===== src/rtl/uart_pkg.sv =====
`default_nettype none
// ============================================================================
// Module      : uart_pkg
// Description : Shared UART types and default frame constants, used by the
//               receiver, the oversampling clock generator and the transmitter.
// Revision    : 1.0 - initial release
// ============================================================================
package uart_pkg;

    // Default oversampling ratio (Sample_clock ticks per bit period)
    localparam int DFLT_OVERSAMPLE = 16;
    // Default number of data bits per frame
    localparam int DFLT_DATA_BITS  = 8;

    // Receiver control states
    typedef enum logic [2:0] {
        IDLE      = 3'd0,
        START     = 3'd1,
        DATA      = 3'd2,
        STOP      = 3'd3,
        WAIT_HIGH = 3'd4
    } rx_state_e;

endpackage : uart_pkg
`default_nettype wire


===== src/rtl/uart_rx_if.sv =====
`default_nettype none
// ============================================================================
// Module      : uart_rx_if
// Description : Serial-side and host-side signal bundle of the UART receiver.
//               'slave' is the receiver view, 'master' the environment view.
// Revision    : 1.0 - initial release
// ============================================================================
interface uart_rx_if
    import uart_pkg::*;
#(
    parameter int DATA_BITS = DFLT_DATA_BITS
) ();

    logic                 Sample_clock;
    logic                 Rx;
    logic [DATA_BITS-1:0] Rx_data;
    logic                 Rx_valid;
    logic                 Framing_error;
    logic                 Rx_busy;

    modport slave (
        input  Sample_clock,
        input  Rx,
        output Rx_data,
        output Rx_valid,
        output Framing_error,
        output Rx_busy
    );

    modport master (
        output Sample_clock,
        output Rx,
        input  Rx_data,
        input  Rx_valid,
        input  Framing_error,
        input  Rx_busy
    );

endinterface : uart_rx_if
`default_nettype wire


===== src/rtl/uart_rx_sync.sv =====
`default_nettype none
// ============================================================================
// Module      : uart_rx_sync
// Description : Two-flop synchronizer for the asynchronous Rx line and
//               rising-edge tick detector for Sample_clock (already in the
//               Sys_clock domain, so it is only registered, not synchronized).
// Revision    : 1.0 - initial release
// ============================================================================
module uart_rx_sync (
    input  wire logic Sys_clock,
    input  wire logic reset,
    input  wire logic sample_clock_i,
    input  wire logic rx_i,
    output logic      rxs_o,
    output logic      tick_o
);

    logic rx_meta_q;
    logic rxs_q;
    logic sample_q;
    logic sample_prev_q;

    // Synchronizer flops reset to the idle-high line level; sample history to 0
    always_ff @(posedge Sys_clock or posedge reset) begin
        if (reset) begin
            rx_meta_q     <= 1'b1;
            rxs_q         <= 1'b1;
            sample_q      <= 1'b0;
            sample_prev_q <= 1'b0;
        end else begin
            rx_meta_q     <= rx_i;
            rxs_q         <= rx_meta_q;
            sample_q      <= sample_clock_i;
            sample_prev_q <= sample_q;
        end
    end

    assign rxs_o  = rxs_q;
    assign tick_o = sample_q & ~sample_prev_q;

endmodule : uart_rx_sync
`default_nettype wire


===== src/rtl/uart_rx.sv =====
`default_nettype none
// ============================================================================
// Module      : uart_rx
// Description : 8N1 serial receiver. Oversampled start detection, mid-bit
//               data sampling, stop-bit check with framing-error reporting
//               and break recovery through WAIT_HIGH.
// Revision    : 1.0 - initial release
// ============================================================================
module uart_rx
    import uart_pkg::*;
#(
    parameter int OVERSAMPLE = DFLT_OVERSAMPLE,
    parameter int DATA_BITS  = DFLT_DATA_BITS
) (
    input  wire logic Sys_clock,
    input  wire logic reset,
    uart_rx_if.slave  bus
);

    localparam int TW = $clog2(OVERSAMPLE);
    localparam int BW = $clog2(DATA_BITS + 1);

    localparam logic [TW-1:0] HALF_LAST = TW'(OVERSAMPLE / 2 - 1);
    localparam logic [TW-1:0] BIT_LAST  = TW'(OVERSAMPLE - 1);
    localparam logic [BW-1:0] DATA_LAST = BW'(DATA_BITS - 1);

    logic rxs;
    logic tick;

    rx_state_e            state_q,    state_d;
    logic [TW-1:0]        tick_cnt_q, tick_cnt_d;
    logic [BW-1:0]        bit_cnt_q,  bit_cnt_d;
    logic [DATA_BITS-1:0] shift_q,    shift_d;
    logic [DATA_BITS-1:0] data_q,     data_d;
    logic                 valid_q,    valid_d;
    logic                 ferr_q,     ferr_d;

    uart_rx_sync u_sync (
        .Sys_clock      (Sys_clock),
        .reset          (reset),
        .sample_clock_i (bus.Sample_clock),
        .rx_i           (bus.Rx),
        .rxs_o          (rxs),
        .tick_o         (tick)
    );

    // State, counters, shift register and registered outputs
    always_ff @(posedge Sys_clock or posedge reset) begin
        if (reset) begin
            state_q    <= IDLE;
            tick_cnt_q <= '0;
            bit_cnt_q  <= '0;
            shift_q    <= '0;
            data_q     <= '0;
            valid_q    <= 1'b0;
            ferr_q     <= 1'b0;
        end else begin
            state_q    <= state_d;
            tick_cnt_q <= tick_cnt_d;
            bit_cnt_q  <= bit_cnt_d;
            shift_q    <= shift_d;
            data_q     <= data_d;
            valid_q    <= valid_d;
            ferr_q     <= ferr_d;
        end
    end

    // Next-state and Mealy output decode; everything advances only on a tick
    always_comb begin
        state_d    = state_q;
        tick_cnt_d = tick_cnt_q;
        bit_cnt_d  = bit_cnt_q;
        shift_d    = shift_q;
        data_d     = data_q;
        valid_d    = 1'b0;
        ferr_d     = 1'b0;

        if (tick) begin
            case (state_q)
                IDLE: begin
                    if (!rxs) begin
                        state_d    = START;
                        tick_cnt_d = '0;
                        bit_cnt_d  = '0;
                    end
                end
                START: begin
                    if (tick_cnt_q == HALF_LAST) begin
                        // A line back high at mid-start is a glitch, not a frame
                        state_d    = rxs ? IDLE : DATA;
                        tick_cnt_d = '0;
                        bit_cnt_d  = '0;
                    end else begin
                        tick_cnt_d = tick_cnt_q + TW'(1);
                    end
                end
                DATA: begin
                    if (tick_cnt_q == BIT_LAST) begin
                        tick_cnt_d = '0;
                        shift_d    = {rxs, shift_q[DATA_BITS-1:1]};
                        if (bit_cnt_q == DATA_LAST) begin
                            state_d   = STOP;
                            bit_cnt_d = '0;
                        end else begin
                            bit_cnt_d = bit_cnt_q + BW'(1);
                        end
                    end else begin
                        tick_cnt_d = tick_cnt_q + TW'(1);
                    end
                end
                STOP: begin
                    if (tick_cnt_q == BIT_LAST) begin
                        tick_cnt_d = '0;
                        if (rxs) begin
                            data_d  = shift_q;
                            valid_d = 1'b1;
                            state_d = IDLE;
                        end else begin
                            ferr_d  = 1'b1;
                            state_d = WAIT_HIGH;
                        end
                    end else begin
                        tick_cnt_d = tick_cnt_q + TW'(1);
                    end
                end
                WAIT_HIGH: begin
                    // Hold here through a break so it reports only one error
                    if (rxs) begin
                        state_d    = IDLE;
                        tick_cnt_d = '0;
                    end
                end
                default: begin
                    state_d    = IDLE;
                    tick_cnt_d = '0;
                    bit_cnt_d  = '0;
                end
            endcase
        end
    end

    assign bus.Rx_data       = data_q;
    assign bus.Rx_valid      = valid_q;
    assign bus.Framing_error = ferr_q;
    assign bus.Rx_busy       = (state_q != IDLE);

endmodule : uart_rx
`default_nettype wire


===== src/flat_wrapper.sv =====
// flat-port wrapper written by rule: the top's interface ports become plain ports
module uart_rx_flat import uart_pkg::*;
#(
    parameter int OVERSAMPLE = DFLT_OVERSAMPLE,
    parameter int DATA_BITS  = DFLT_DATA_BITS
)
  (Sys_clock, reset, bus_Sample_clock, bus_Rx, bus_Rx_data, bus_Rx_valid, bus_Framing_error, bus_Rx_busy);
  uart_rx_if #(.DATA_BITS(DATA_BITS)) bus_i ();
  input  wire logic Sys_clock;
  input  wire logic reset;
  input wire logic [$bits(bus_i.Sample_clock)-1:0] bus_Sample_clock;
  input wire logic [$bits(bus_i.Rx)-1:0] bus_Rx;
  output wire logic [$bits(bus_i.Rx_data)-1:0] bus_Rx_data;
  output wire logic [$bits(bus_i.Rx_valid)-1:0] bus_Rx_valid;
  output wire logic [$bits(bus_i.Framing_error)-1:0] bus_Framing_error;
  output wire logic [$bits(bus_i.Rx_busy)-1:0] bus_Rx_busy;
  assign bus_i.Sample_clock = bus_Sample_clock;
  assign bus_i.Rx = bus_Rx;
  assign bus_Rx_data = bus_i.Rx_data;
  assign bus_Rx_valid = bus_i.Rx_valid;
  assign bus_Framing_error = bus_i.Framing_error;
  assign bus_Rx_busy = bus_i.Rx_busy;
  uart_rx #(.OVERSAMPLE(OVERSAMPLE), .DATA_BITS(DATA_BITS)) u_core (.Sys_clock(Sys_clock), .reset(reset), .bus(bus_i));
endmodule

===== config.mk =====
export PLATFORM = asap7
export DESIGN_NAME = uart_rx_flat
export DESIGN_NICKNAME = d
export VERILOG_FILES = /design/src/rtl/uart_pkg.sv /design/src/rtl/uart_rx_if.sv /design/src/rtl/uart_rx_sync.sv /design/src/rtl/uart_rx.sv /design/src/flat_wrapper.sv
export SDC_FILE = /design/constraint.sdc
export NUM_CORES = 1
export LEC_CHECK = 0
export BUFFER_PORTS_ARGS = -buffer_cell BUFx4_ASAP7_75t_R
export CAP_MARGIN = 20
export CORE_ASPECT_RATIO = 0.75
export CORE_MARGIN = 1
export CORE_UTILIZATION = 55
export CORNER = BC
export DETAILED_ROUTE_END_ITERATION = 8
export PLACE_DENSITY = 0.74
export SLEW_MARGIN = 25
export SYNTH_ARGS = -nofsm -noshare
export SYNTH_HDL_FRONTEND = slang
export SYNTH_SLANG_ARGS = --single-unit

===== constraint.sdc =====
# times in ps, capacitances in fF
create_clock -name Sys_clock -period 530 [get_ports Sys_clock]
set_clock_uncertainty 10 [all_clocks]
set_input_delay 53 -clock Sys_clock [delete_from_list [all_inputs] [get_ports Sys_clock]]
set_output_delay 53 -clock Sys_clock [all_outputs]
set_load 5 [all_outputs]

==> flow_summary.yaml, run 1 <==
sta:
  max_slew.worst_pin.slew_ps: 86.75
  setup_viol: 0
  finalMaxSlewViolations: 0
  min_period_over_period_pct: 44.19
  min_period_ps: 234.2
  finalHoldViolCount: 0
  tns_ps: 0
  fin_ws_ps: 295.8
  relSlewSlack_pct: 72.89
  max_freq_ghz: 4.270
  grt_setup_unrepaired: "false"
power:
  switching_share_pct: 36.43
  pwr-share-comb_pct: 29.3
  power_density_nw_per_um2: 7159
  p_leak_nw: 14.35
  p_total_w: 0.0002045
  clkPwrFrac_pct: 25.8
  p_switching_w: 0.00007450
  intPower_w: 0.0001300
  pwr-share-seq_pct: 44.9
  irDropWorstVdd_uv: 2482
global_routing:
  grt_pass1_vias: 1464
  grt_util_all_layers_pct: 6.527
  grt_pass1_wl_um: 647
  grt_max_degree: 34
  gr-total-overflow: 0
placed_design:
  gp_congestion: 0.5184
  dp.cells: 249
  place_ws_ps: 301.0
  dp_hpwl_um: 272.9
  port_buffers: 14
yosys:
  synth_top_area_share_pct: 51.19
  synthCells: 165
  synth_area_leaders: "DFFASRHQNx1 51%, AND2x2 5.4%, INVx1 5.0%"
  async_flop_share_pct: 100.0
  synth_most_common_cell: "DFFASRHQNx1"
  synth_area_um2: 24.44
  ys_ff_latch: 33
  yosys_warnings: 1
  synth_cell_types: 30
  synthFlopType: "DFFASRHQNx1"
  syn_area_per_cell_um2: 0.1481
  ys_seq_area_share_pct: 51.19
  synth_commonest_cells: "33 x DFFASRHQNx1, 28 x INVx1, 15 x AND2x2, 12 x NAND2x1, 11 x OA21x2"
  yosysTopAreaCell: "DFFASRHQNx1"
routing:
  first_pass_iters: 3
  wl_um: 367
  drc: 0
  ant_nets: 0
  vias: 1560
  first_iter_violations: 34
  viasPerCell: 6.094
  drt-wirelength-per-cell_um: 1.434
final_layout:
  final_nets: 218
  fill_cells: 220
  area_delta_synth_final_pct: 16.89
  multi_input_area_um2: 10.03
  drive_above_1_share_pct: 28.97
  insertedDiodeCount: 0
  finalNonFillerCells: 256
  area.sequential_um2: 12.51
  final_util_pct: 65.69
clocking:
  clock_path_buffers: 2
  cts_tree: "done"
  clk_latency_ps: 37
  cts_max_level: 2
  clock-root-buffer: "BUFx2"
  postCtsSetupRepairBufs: 0
  cts_buffers: 5
  cts-resized-gates: 0
  cts_hold_buf: 0
  cts_sinks: 33
  clk_pin_slew_ps: 23
floorplanning:
  ios: 15
  core-area_um2: 43.48
  die_h_um: 7.772
  num_rows: 21
  initial_core_util_pct: 56.20
  dieWidth_um: 9.696
  dieArea_um2: 75.36
setup_path:
  cpPeakStageDelay_ps: 78
  end_kind: "flip-flop"
  path_cells: "XOR2x2, OA211x2, OR4x1, NOR2x1, AND2x2"
  cp.required_ps: 546
  critical_path.top_delay_family: "flip-flops"
  critPathKind: "flip-flop to flip-flop"
  crit_slowest_cell: "DFFASRHQNx1"
  startpoint_type: "flip-flop"
  arrival_ps: 250
  cp.buffers_inverters: 0
  reg2reg_from: "u_core.state_q[0]"
  crit_path_start: "u_core.state_q[0]"
  path_max_fanout: 14
min_path:
  min_from: "bus_Rx"
  hp-class: "input pin to flip-flop"
run:
  cap_violations: 0
status:
  status: "complete, no violations"
==> layout make-up <==
class / count / share of cell area, %
Multi-Input combinational cell: 98 / 35.12
Timing Repair Buffer: 15 / 5.309
Sequential cell: 33 / 43.80
Inverter: 28 / 4.288
Tie cell: 33 / 5.054
Tap cell: 42 / 4.288
Clock buffer: 7 / 2.144
==> final timing paths <==
path	to	slack, ps	depth (start not counted)
max in group asynchronous	u_core.u_sync.rxs_o	431	3
max	u_core.bus.Framing_error	296	5
min	u_core.u_sync.rx_meta_q	7	1
min reg2reg	u_core.u_sync.rxs_o	23	1
min in group asynchronous	u_core.bus.Rx_data[1]	32	3
max reg2reg	u_core.bus.Framing_error	296	5
==> metal layers <==
metal | up-vias | routed length [um] | global-route usage [%]
M1 | 602 | - | -
M2 | 849 | 157 | 15.74
M3 | 97 | 172 | 12.45
M4 | 12 | 31 | 2.419
M5 | 0 | 5 | 1.407
M6 | 0 | 0 | 0
M7 | - | 0 | 0
==> worst reg2reg max path, delay by kind of cell, from the launching register on <==
family | cells | stage delay [ps]
xor gates and xnor gates | 1 | 39
and+or+nand+nor | 3 | 70
DFF | 1 | 78
AOI/OAI and AO/OA | 1 | 27
==> power groups by stage <==
| stage | logic, W | registers (W) | clock network (W) |
|---|---|---|---|
| final | 0.0000599 | 0.0000919 | 0.0000528 |
| after CTS | 0.0000595 | 0.0000919 | 0.0000531 |
| after global placement | 0.0000581 | 0.0000932 | 0 |
| after global routing | 0.0000622 | 0.0000928 | 0.0000550 |
| after detailed placement | 0.0000594 | 0.0000937 | 0 |
| after floorplan | 0.0000582 | 0.0000879 | 0 |
==> flip-flops by register name (all words and copies together), names as in the netlist, 3 cells and up <==
register            flops
u_core.bus.Rx_data      8
u_core.shift_q          8
u_core.bit_cnt_q        4
u_core.tick_cnt_q       4
u_core.state_q          3
==> logic make-up after synthesis <==
group                  Yosys count  share of synthesized area (%)
XOR/XNOR                         2                          1.313
AND/OR/NAND/NOR                 61                          24.16
AO/OA/AOI/OAI                   35                          15.57
buffers and inverters           33                          7.578
flip-flops                      33                          51.19
other                            1                         0.1790
==> cell usage in the layout, fill, tap and decap left out <==
cell and instances:
AND2x2 15, AND3x1 6, AND4x1 3, AND5x1 2, AO21x1 7, AO221x1 2, AOI21x1 8, BUFx2 6
BUFx3 1, BUFx4 14, BUFx8 1, DFFASRHQNx1 33, INVx1 28, NAND2x1 12, NAND2x2 1, NOR2x1 6
NOR3x2 1, OA211x2 2, OA21x2 11, OA22x2 1, OAI21x1 4, OR2x2 3, OR2x4 1, OR3x1 3
OR3x2 2, OR3x4 1, OR4x1 3, OR5x1 2, TIEHIx1 33, XNOR2x2 1, XOR2x2 1
==> metrics by stage <==
| stage | cell area, um2 | hold WS [ps] |
|---|---|---|
| floorplan | 25.84 | 20.83 |
| global placement | 27.95 | 20.92 |
| detailed placement | 27.95 | 21.83 |
| CTS | 28.56 | 7.381 |
| global route | 28.56 | 5.265 |
| finish | 28.56 | 6.828 |
Power figures use the tool's default switching activity.
==> run 2, diff against run 1 <==
CORE_UTILIZATION = 53   (was 55)
clock period = 210 ps   (was 530 ps; I/O delays follow)
==> run 2 against run 1 <==
  * Sequential share of layout area down 3.0 points
  * Sequential power rose by 140%
  * Global-route usage grew 0.55 points
  * Routed wire length is 13% higher
  * Die area grew 2.9%
  * Register-to-register slack lost 290 ps
  * Utilization up 3.8 points
  * Non-clock buffer count grew 21
  * Clock power grew to 3.5 times the previous value
  * Critical path type unchanged
  * Largest power group unchanged
==> flow_summary.yaml, run 2 (synthesis gave the netlist of run 1 again) <==
run:
  cap_violations: 0
sta:
  setup_viol: 0
  max_slew.worst_pin.slew_ps: 131.8
  min_period_over_period_pct: 98.02
  finalHoldViolCount: 0
  finalMaxSlewViolations: 0
  min_period_ps: 205.8
  relSlewSlack_pct: 58.81
  fin_ws_ps: 4.155
  max_freq_ghz: 4.858
final_layout:
  fill_cells: 237
  drive_above_1_share_pct: 35.59
  insertedDiodeCount: 0
  area_delta_synth_final_pct: 25.42
  final_util_pct: 69.51
  final_nets: 239
  layout_common_cells: "33 x DFFASRHQNx1, 33 x TIEHIx1, 28 x INVx1"
power:
  p_leak_nw: 16.57
  power_density_nw_per_um2: 18880
  irDropWorstVdd_uv: 6385
clocking:
  clock-root-buffer: "BUFx2"
  cts_sinks: 33
  cts_buffers: 5
  cts_tree: "done"
  cts_max_level: 2
  clock_path_buffers: 2
  cts-resized-gates: 0
  clk_pin_slew_ps: 22
  clk_latency_ps: 37
setup_path:
  path_max_fanout: 5
  critPathKind: "flip-flop to flip-flop"
  cpPeakStageDelay_ps: 53
  startpoint_type: "flip-flop"
  end_kind: "flip-flop"
  r2r_slack_ps: 4
  path_cells: "OR3x2, OA211x2, OR4x1, NOR2x1, AND2x2"
  arrival_ps: 220
  crit_slowest_cell: "DFFASRHQNx1"
  cp.required_ps: 224
global_routing:
  gr-total-overflow: 0
  grt_max_degree: 21
  grt_util_all_layers_pct: 7.076
  grt_pass1_wl_um: 690
  grt_pass1_vias: 1533
routing:
  first_pass_iters: 3
  ant_nets: 0
  wl_m3_um: 207
  drt-m2-wl_um: 162
  viasPerCell: 6.018
  first_iter_violations: 30
  drc: 0
  wl_um: 414
  wl_m4_um: 37
  routed.top_layer: "M5"
  vias: 1673
  drt-wirelength-per-cell_um: 1.489
placed_design:
  place_ws_ps: 8.267
  port_buffers: 14
  dp_hpwl_um: 322.1
  gp_congestion: 0.5452
min_path:
  hp-class: "input pin to asynchronous set/reset pin"
floorplanning:
  num_rows: 21
  core-area_um2: 44.09
  die_h_um: 7.880
  dieWidth_um: 9.840
  dieArea_um2: 77.54
  ios: 15
  initial_core_util_pct: 55.42
status:
  status: "complete, no violations"
[run 2: cell types whose count changed in the layout (fill, tap and decap cells not counted)]
cell	before	now
BUFx8	1	2
BUFx3	1	16
BUFx12	0	1
BUFx2	6	11
[run 2: final timing paths]
path	start	end	depth (start not counted)
worst max-delay path	u_core.tick_cnt_q[1]	u_core.bus.Framing_error	5
max in group asynchronous	reset	u_core.bus.Framing_error	3
worst min register to register	u_core.u_sync.rx_meta_q	u_core.u_sync.rxs_o	1
worst min-delay path	reset	u_core.bit_cnt_q[2]	2
min in group Sys_clock	bus_Rx	u_core.u_sync.rx_meta_q	4
worst max register to register	u_core.tick_cnt_q[1]	u_core.bus.Framing_error	5
[run 2: through the flow]
step	cell area, um2	TNS (ps)	std cells	power [W]	hold slack, ps
floorplan	25.84	0	197	0.0003687	1.028
global placement	28.56	0	256	0.0003919	17.35
detailed placement	28.56	0	256	0.0003958	17.34
finish	30.65	0	278	0.0005787	4.739
CTS	29.95	0	270	0.0005791	7.161
global route	30.65	-0.03400	278	0.0005959	8.696
[run 2: where the power goes]
group | internal [W] | leakage, nW | switching [W]
Combinational | 0.0000874 | 12.4 | 0.0000894
Clock | 0.000107 | 0.750 | 0.0000773
Sequential | 0.000189 | 3.46 | 0.0000289
[run 2: cell type report]
type                            count  area, um2  share of cell area [%]
Tap cell                           42      1.225                   3.996
Multi-Input combinational cell     98      10.03                   32.73
Timing Repair Buffer               36      3.266                   10.66
Sequential cell                    33      12.51                   40.82
Inverter                           28      1.225                   3.996
Tie cell                           33      1.443                   4.710
Clock buffer                        8     0.9477                   3.092
[run 2: layer usage]
metal  up-vias  global-route usage [%]
M7           -                       0
M6           0                       0
M5           0                   1.734
M4          12                   2.659
M3         105                   14.35
M2         911                   15.97
M1         645                       -
[run 2: timing repair]
item | 4_1_cts | 5_1_grt
endpoints found under the setup margin | 0 | 7
setup buffers | 0 | 8
hold buffers | 6 | 0
hold endpoints to repair | 2 | 0
[run 2: critical path: cells and delay by family (launching register included)]
family             cells  cell delay, ps
DFF                    1              53
and+or+nand+nor        4             103
AOI/OAI and AO/OA      1              25
==> run 3, diff against run 2 <==
CORE_UTILIZATION = 55   (was 53)
SYNTH_HIERARCHICAL = 1   (was default)
SYNTH_MINIMUM_KEEP_SIZE = 0   (was default)
clock period = 190 ps   (was 210 ps; I/O delays follow)
==> run 3 against run 2 <==
  * Final cell count rose by 6.5%
  * Critical path depth is 1 higher
  * Clock power is 20% lower
  * Maximum frequency up 8.6%
  * Global-route usage grew 0.46 points
  * First-iteration DRC count shrank 13%
  * Largest cell class unchanged
==> flow_summary.yaml, run 3 <==
setup_path:
  critPathKind: "flip-flop to flip-flop"
  cp.required_ps: 205
  cp.buffers_inverters: 1
  end_kind: "flip-flop"
  cp_num_cells: 6
  path_common_cell: "OAI21x1"
  crit_slowest_cell: "DFFASRHQNx1"
  path_max_fanout: 5
  cpPeakStageDelay_ps: 45
  path_cells: "BUFx6f, XOR2x2, OAI21x1, AO221x1, OR4x1, OAI21x1"
  startpoint_type: "flip-flop"
  critical_path.top_delay_family: "compound AO/OA/AOI/OAI gates"
  reg2reg_depth: 6
  arrival_ps: 205
final_layout:
  finalNonFillerCells: 296
  fill_cells: 217
  multi_input_area_um2: 10.25
  final_util_pct: 74.13
  drive_above_1_share_pct: 38.98
  final_nets: 258
  area_delta_synth_final_pct: 30.10
  insertedDiodeCount: 0
  area.sequential_um2: 12.51
  layout_common_cells: "33 x DFFASRHQNx1, 33 x TIEHIx1, 27 x INVx1"
placed_design:
  place_ws_ps: 0.6281
  gp_congestion: 0.5378
  dp_hpwl_um: 324.1
  dp.cells: 271
  port_buffers: 14
power:
  pwr-share-seq_pct: 29.2
  intPower_w: 0.0004607
  irDropWorstVdd_uv: 10140
  p_leak_nw: 18.51
  clkPwrFrac_pct: 19.8
  power_density_nw_per_um2: 23070
  pwr-share-comb_pct: 51.0
  p_switching_w: 0.0002880
  switching_share_pct: 38.46
yosys:
  async_flop_share_pct: 100.0
  synthFlopType: "DFFASRHQNx1"
  synth_cell_types: 31
  ys_ff_latch: 33
  synth_area_leaders: "DFFASRHQNx1 50%, OA21x2 5.7%, INVx1 5.1%"
  ys_seq_area_share_pct: 50.15
  syn_area_per_cell_um2: 0.1459
  synth_top_area_share_pct: 50.15
  yosysTopAreaCell: "DFFASRHQNx1"
  synth_most_common_cell: "DFFASRHQNx1"
  synth_commonest_cells: "33 x DFFASRHQNx1, 29 x INVx1, 14 x OA21x2, 12 x NAND2x1"
  yosys_warnings: 34
  synth_area_um2: 24.95
  synthCells: 171
sta:
  setup_viol: 0
  finalMaxSlewViolations: 0
  tns_ps: 0
  relSlewSlack_pct: 81.25
  hold_ws_ps: 1.010
  max_slew.worst_pin.slew_ps: 60.00
  finalHoldViolCount: 0
  min_period_ps: 189.5
  fin_ws_ps: 0.5356
  max_freq_ghz: 5.278
  min_period_over_period_pct: 99.72
  grt_setup_unrepaired: "true"
clocking:
  clock-root-buffer: "BUFx2"
  cts_max_level: 2
  clk_pin_slew_ps: 22
  clk_latency_ps: 37
  cts_sinks: 33
  cts_buffers: 5
  clock_path_buffers: 2
  cts_tree: "done"
floorplanning:
  dieArea_um2: 76.57
  initial_core_util_pct: 56.98
  core-area_um2: 43.78
  dieWidth_um: 9.776
  ios: 15
  die_h_um: 7.832
  num_rows: 21
global_routing:
  grt_pass1_wl_um: 742
  grt_util_all_layers_pct: 7.531
  grt_max_degree: 22
  gr-total-overflow: 0
  grt_pass1_vias: 1684
routing:
  wl_m3_um: 221
  viasPerCell: 6.024
  first_pass_iters: 3
  wl_um: 442
  wl_m4_um: 38
  first_iter_violations: 26
  ant_nets: 0
  vias: 1783
  drt-m2-wl_um: 173
  drc: 0
  drt-wirelength-per-cell_um: 1.493
run:
  cap_violations: 0
status:
  status: "complete, no violations"
min_path:
  hp-class: "input pin to asynchronous set/reset pin"
## run 3: metal layers
| layer | vias up | part of all wire [%] | global-route usage, % |
|---|---|---|---|
| M7 | - | 0 | 0 |
| M6 | 0 | 0 | 0 |
| M5 | 0 | 1.8 | 1.804 |
| M2 | 977 | 39 | 17.02 |
| M3 | 102 | 50 | 15.62 |
| M1 | 688 | - | - |
| M4 | 16 | 8.6 | 2.398 |
## run 3: logic make-up after synthesis
family	synth area share, %
compound gates	17.30
xor+xnor	0.6429
buf+inv	8.884
flops	50.15
other cells	0.3507
simple gates	22.68
## run 3: metrics by stage
stage,total power (W),instance area (um2)
2_1_floorplan,0.0004858,26.30
3_3_place_gp,0.0005589,29.82
3_5_place_dp,0.0005621,29.82
4_1_cts,0.0007323,31.73
5_1_grt,0.0007692,32.46
6_report,0.0007487,32.46
## run 3: cell type report
class / instances / share of cell area (%)
Tap cell: 42 / 3.774
Timing Repair Buffer: 51 / 15.50
Tie cell: 33 / 4.447
Inverter: 30 / 4.268
Sequential cell: 33 / 38.54
Clock buffer: 7 / 1.887
Multi-Input combinational cell: 100 / 31.58
## run 3: worst register-to-register path, stage by stage, from the launching register on
cell	delay, ps
DFFASRHQNx1	45
BUFx6f	17
XOR2x2	25
OAI21x1	9
AO221x1	31
OR4x1	33
OAI21x1	8
## run 3: repair_timing
item	in CTS	in global routing
cloned	0	1
hold buffers	8	0
hold endpoints to repair	14	0
setup endpoints to repair	11	18
setup buffers	6	3
resized for setup	2	12
pin swaps	1	9
## run 3: path summary, 6_finish.rpt
path	startpoint	to	slack (ps)
worst min-delay path	reset	u_core/u_sync/sample_q	1
worst max register to register	u_core/state_q[2]	u_core/state_q[2]	0.5
max in group asynchronous	reset	u_core/bit_cnt_q[2]	102
worst max-delay path	u_core/state_q[2]	u_core/state_q[2]	0.5
min in group Sys_clock	bus_Rx	u_core/u_sync/rx_meta_q	10
worst min register to register	u_core/u_sync/rx_meta_q	u_core/u_sync/rxs_o	22
## run 3: power groups by stage
stage               combinational (W)  sequential, W  clock, W
CTS                          0.000366       0.000218  0.000149
global route                 0.000395       0.000219  0.000155
floorplan                    0.000264       0.000222         0
detailed placement           0.000340       0.000222         0
global placement             0.000337       0.000222         0
finish                       0.000382       0.000219  0.000148
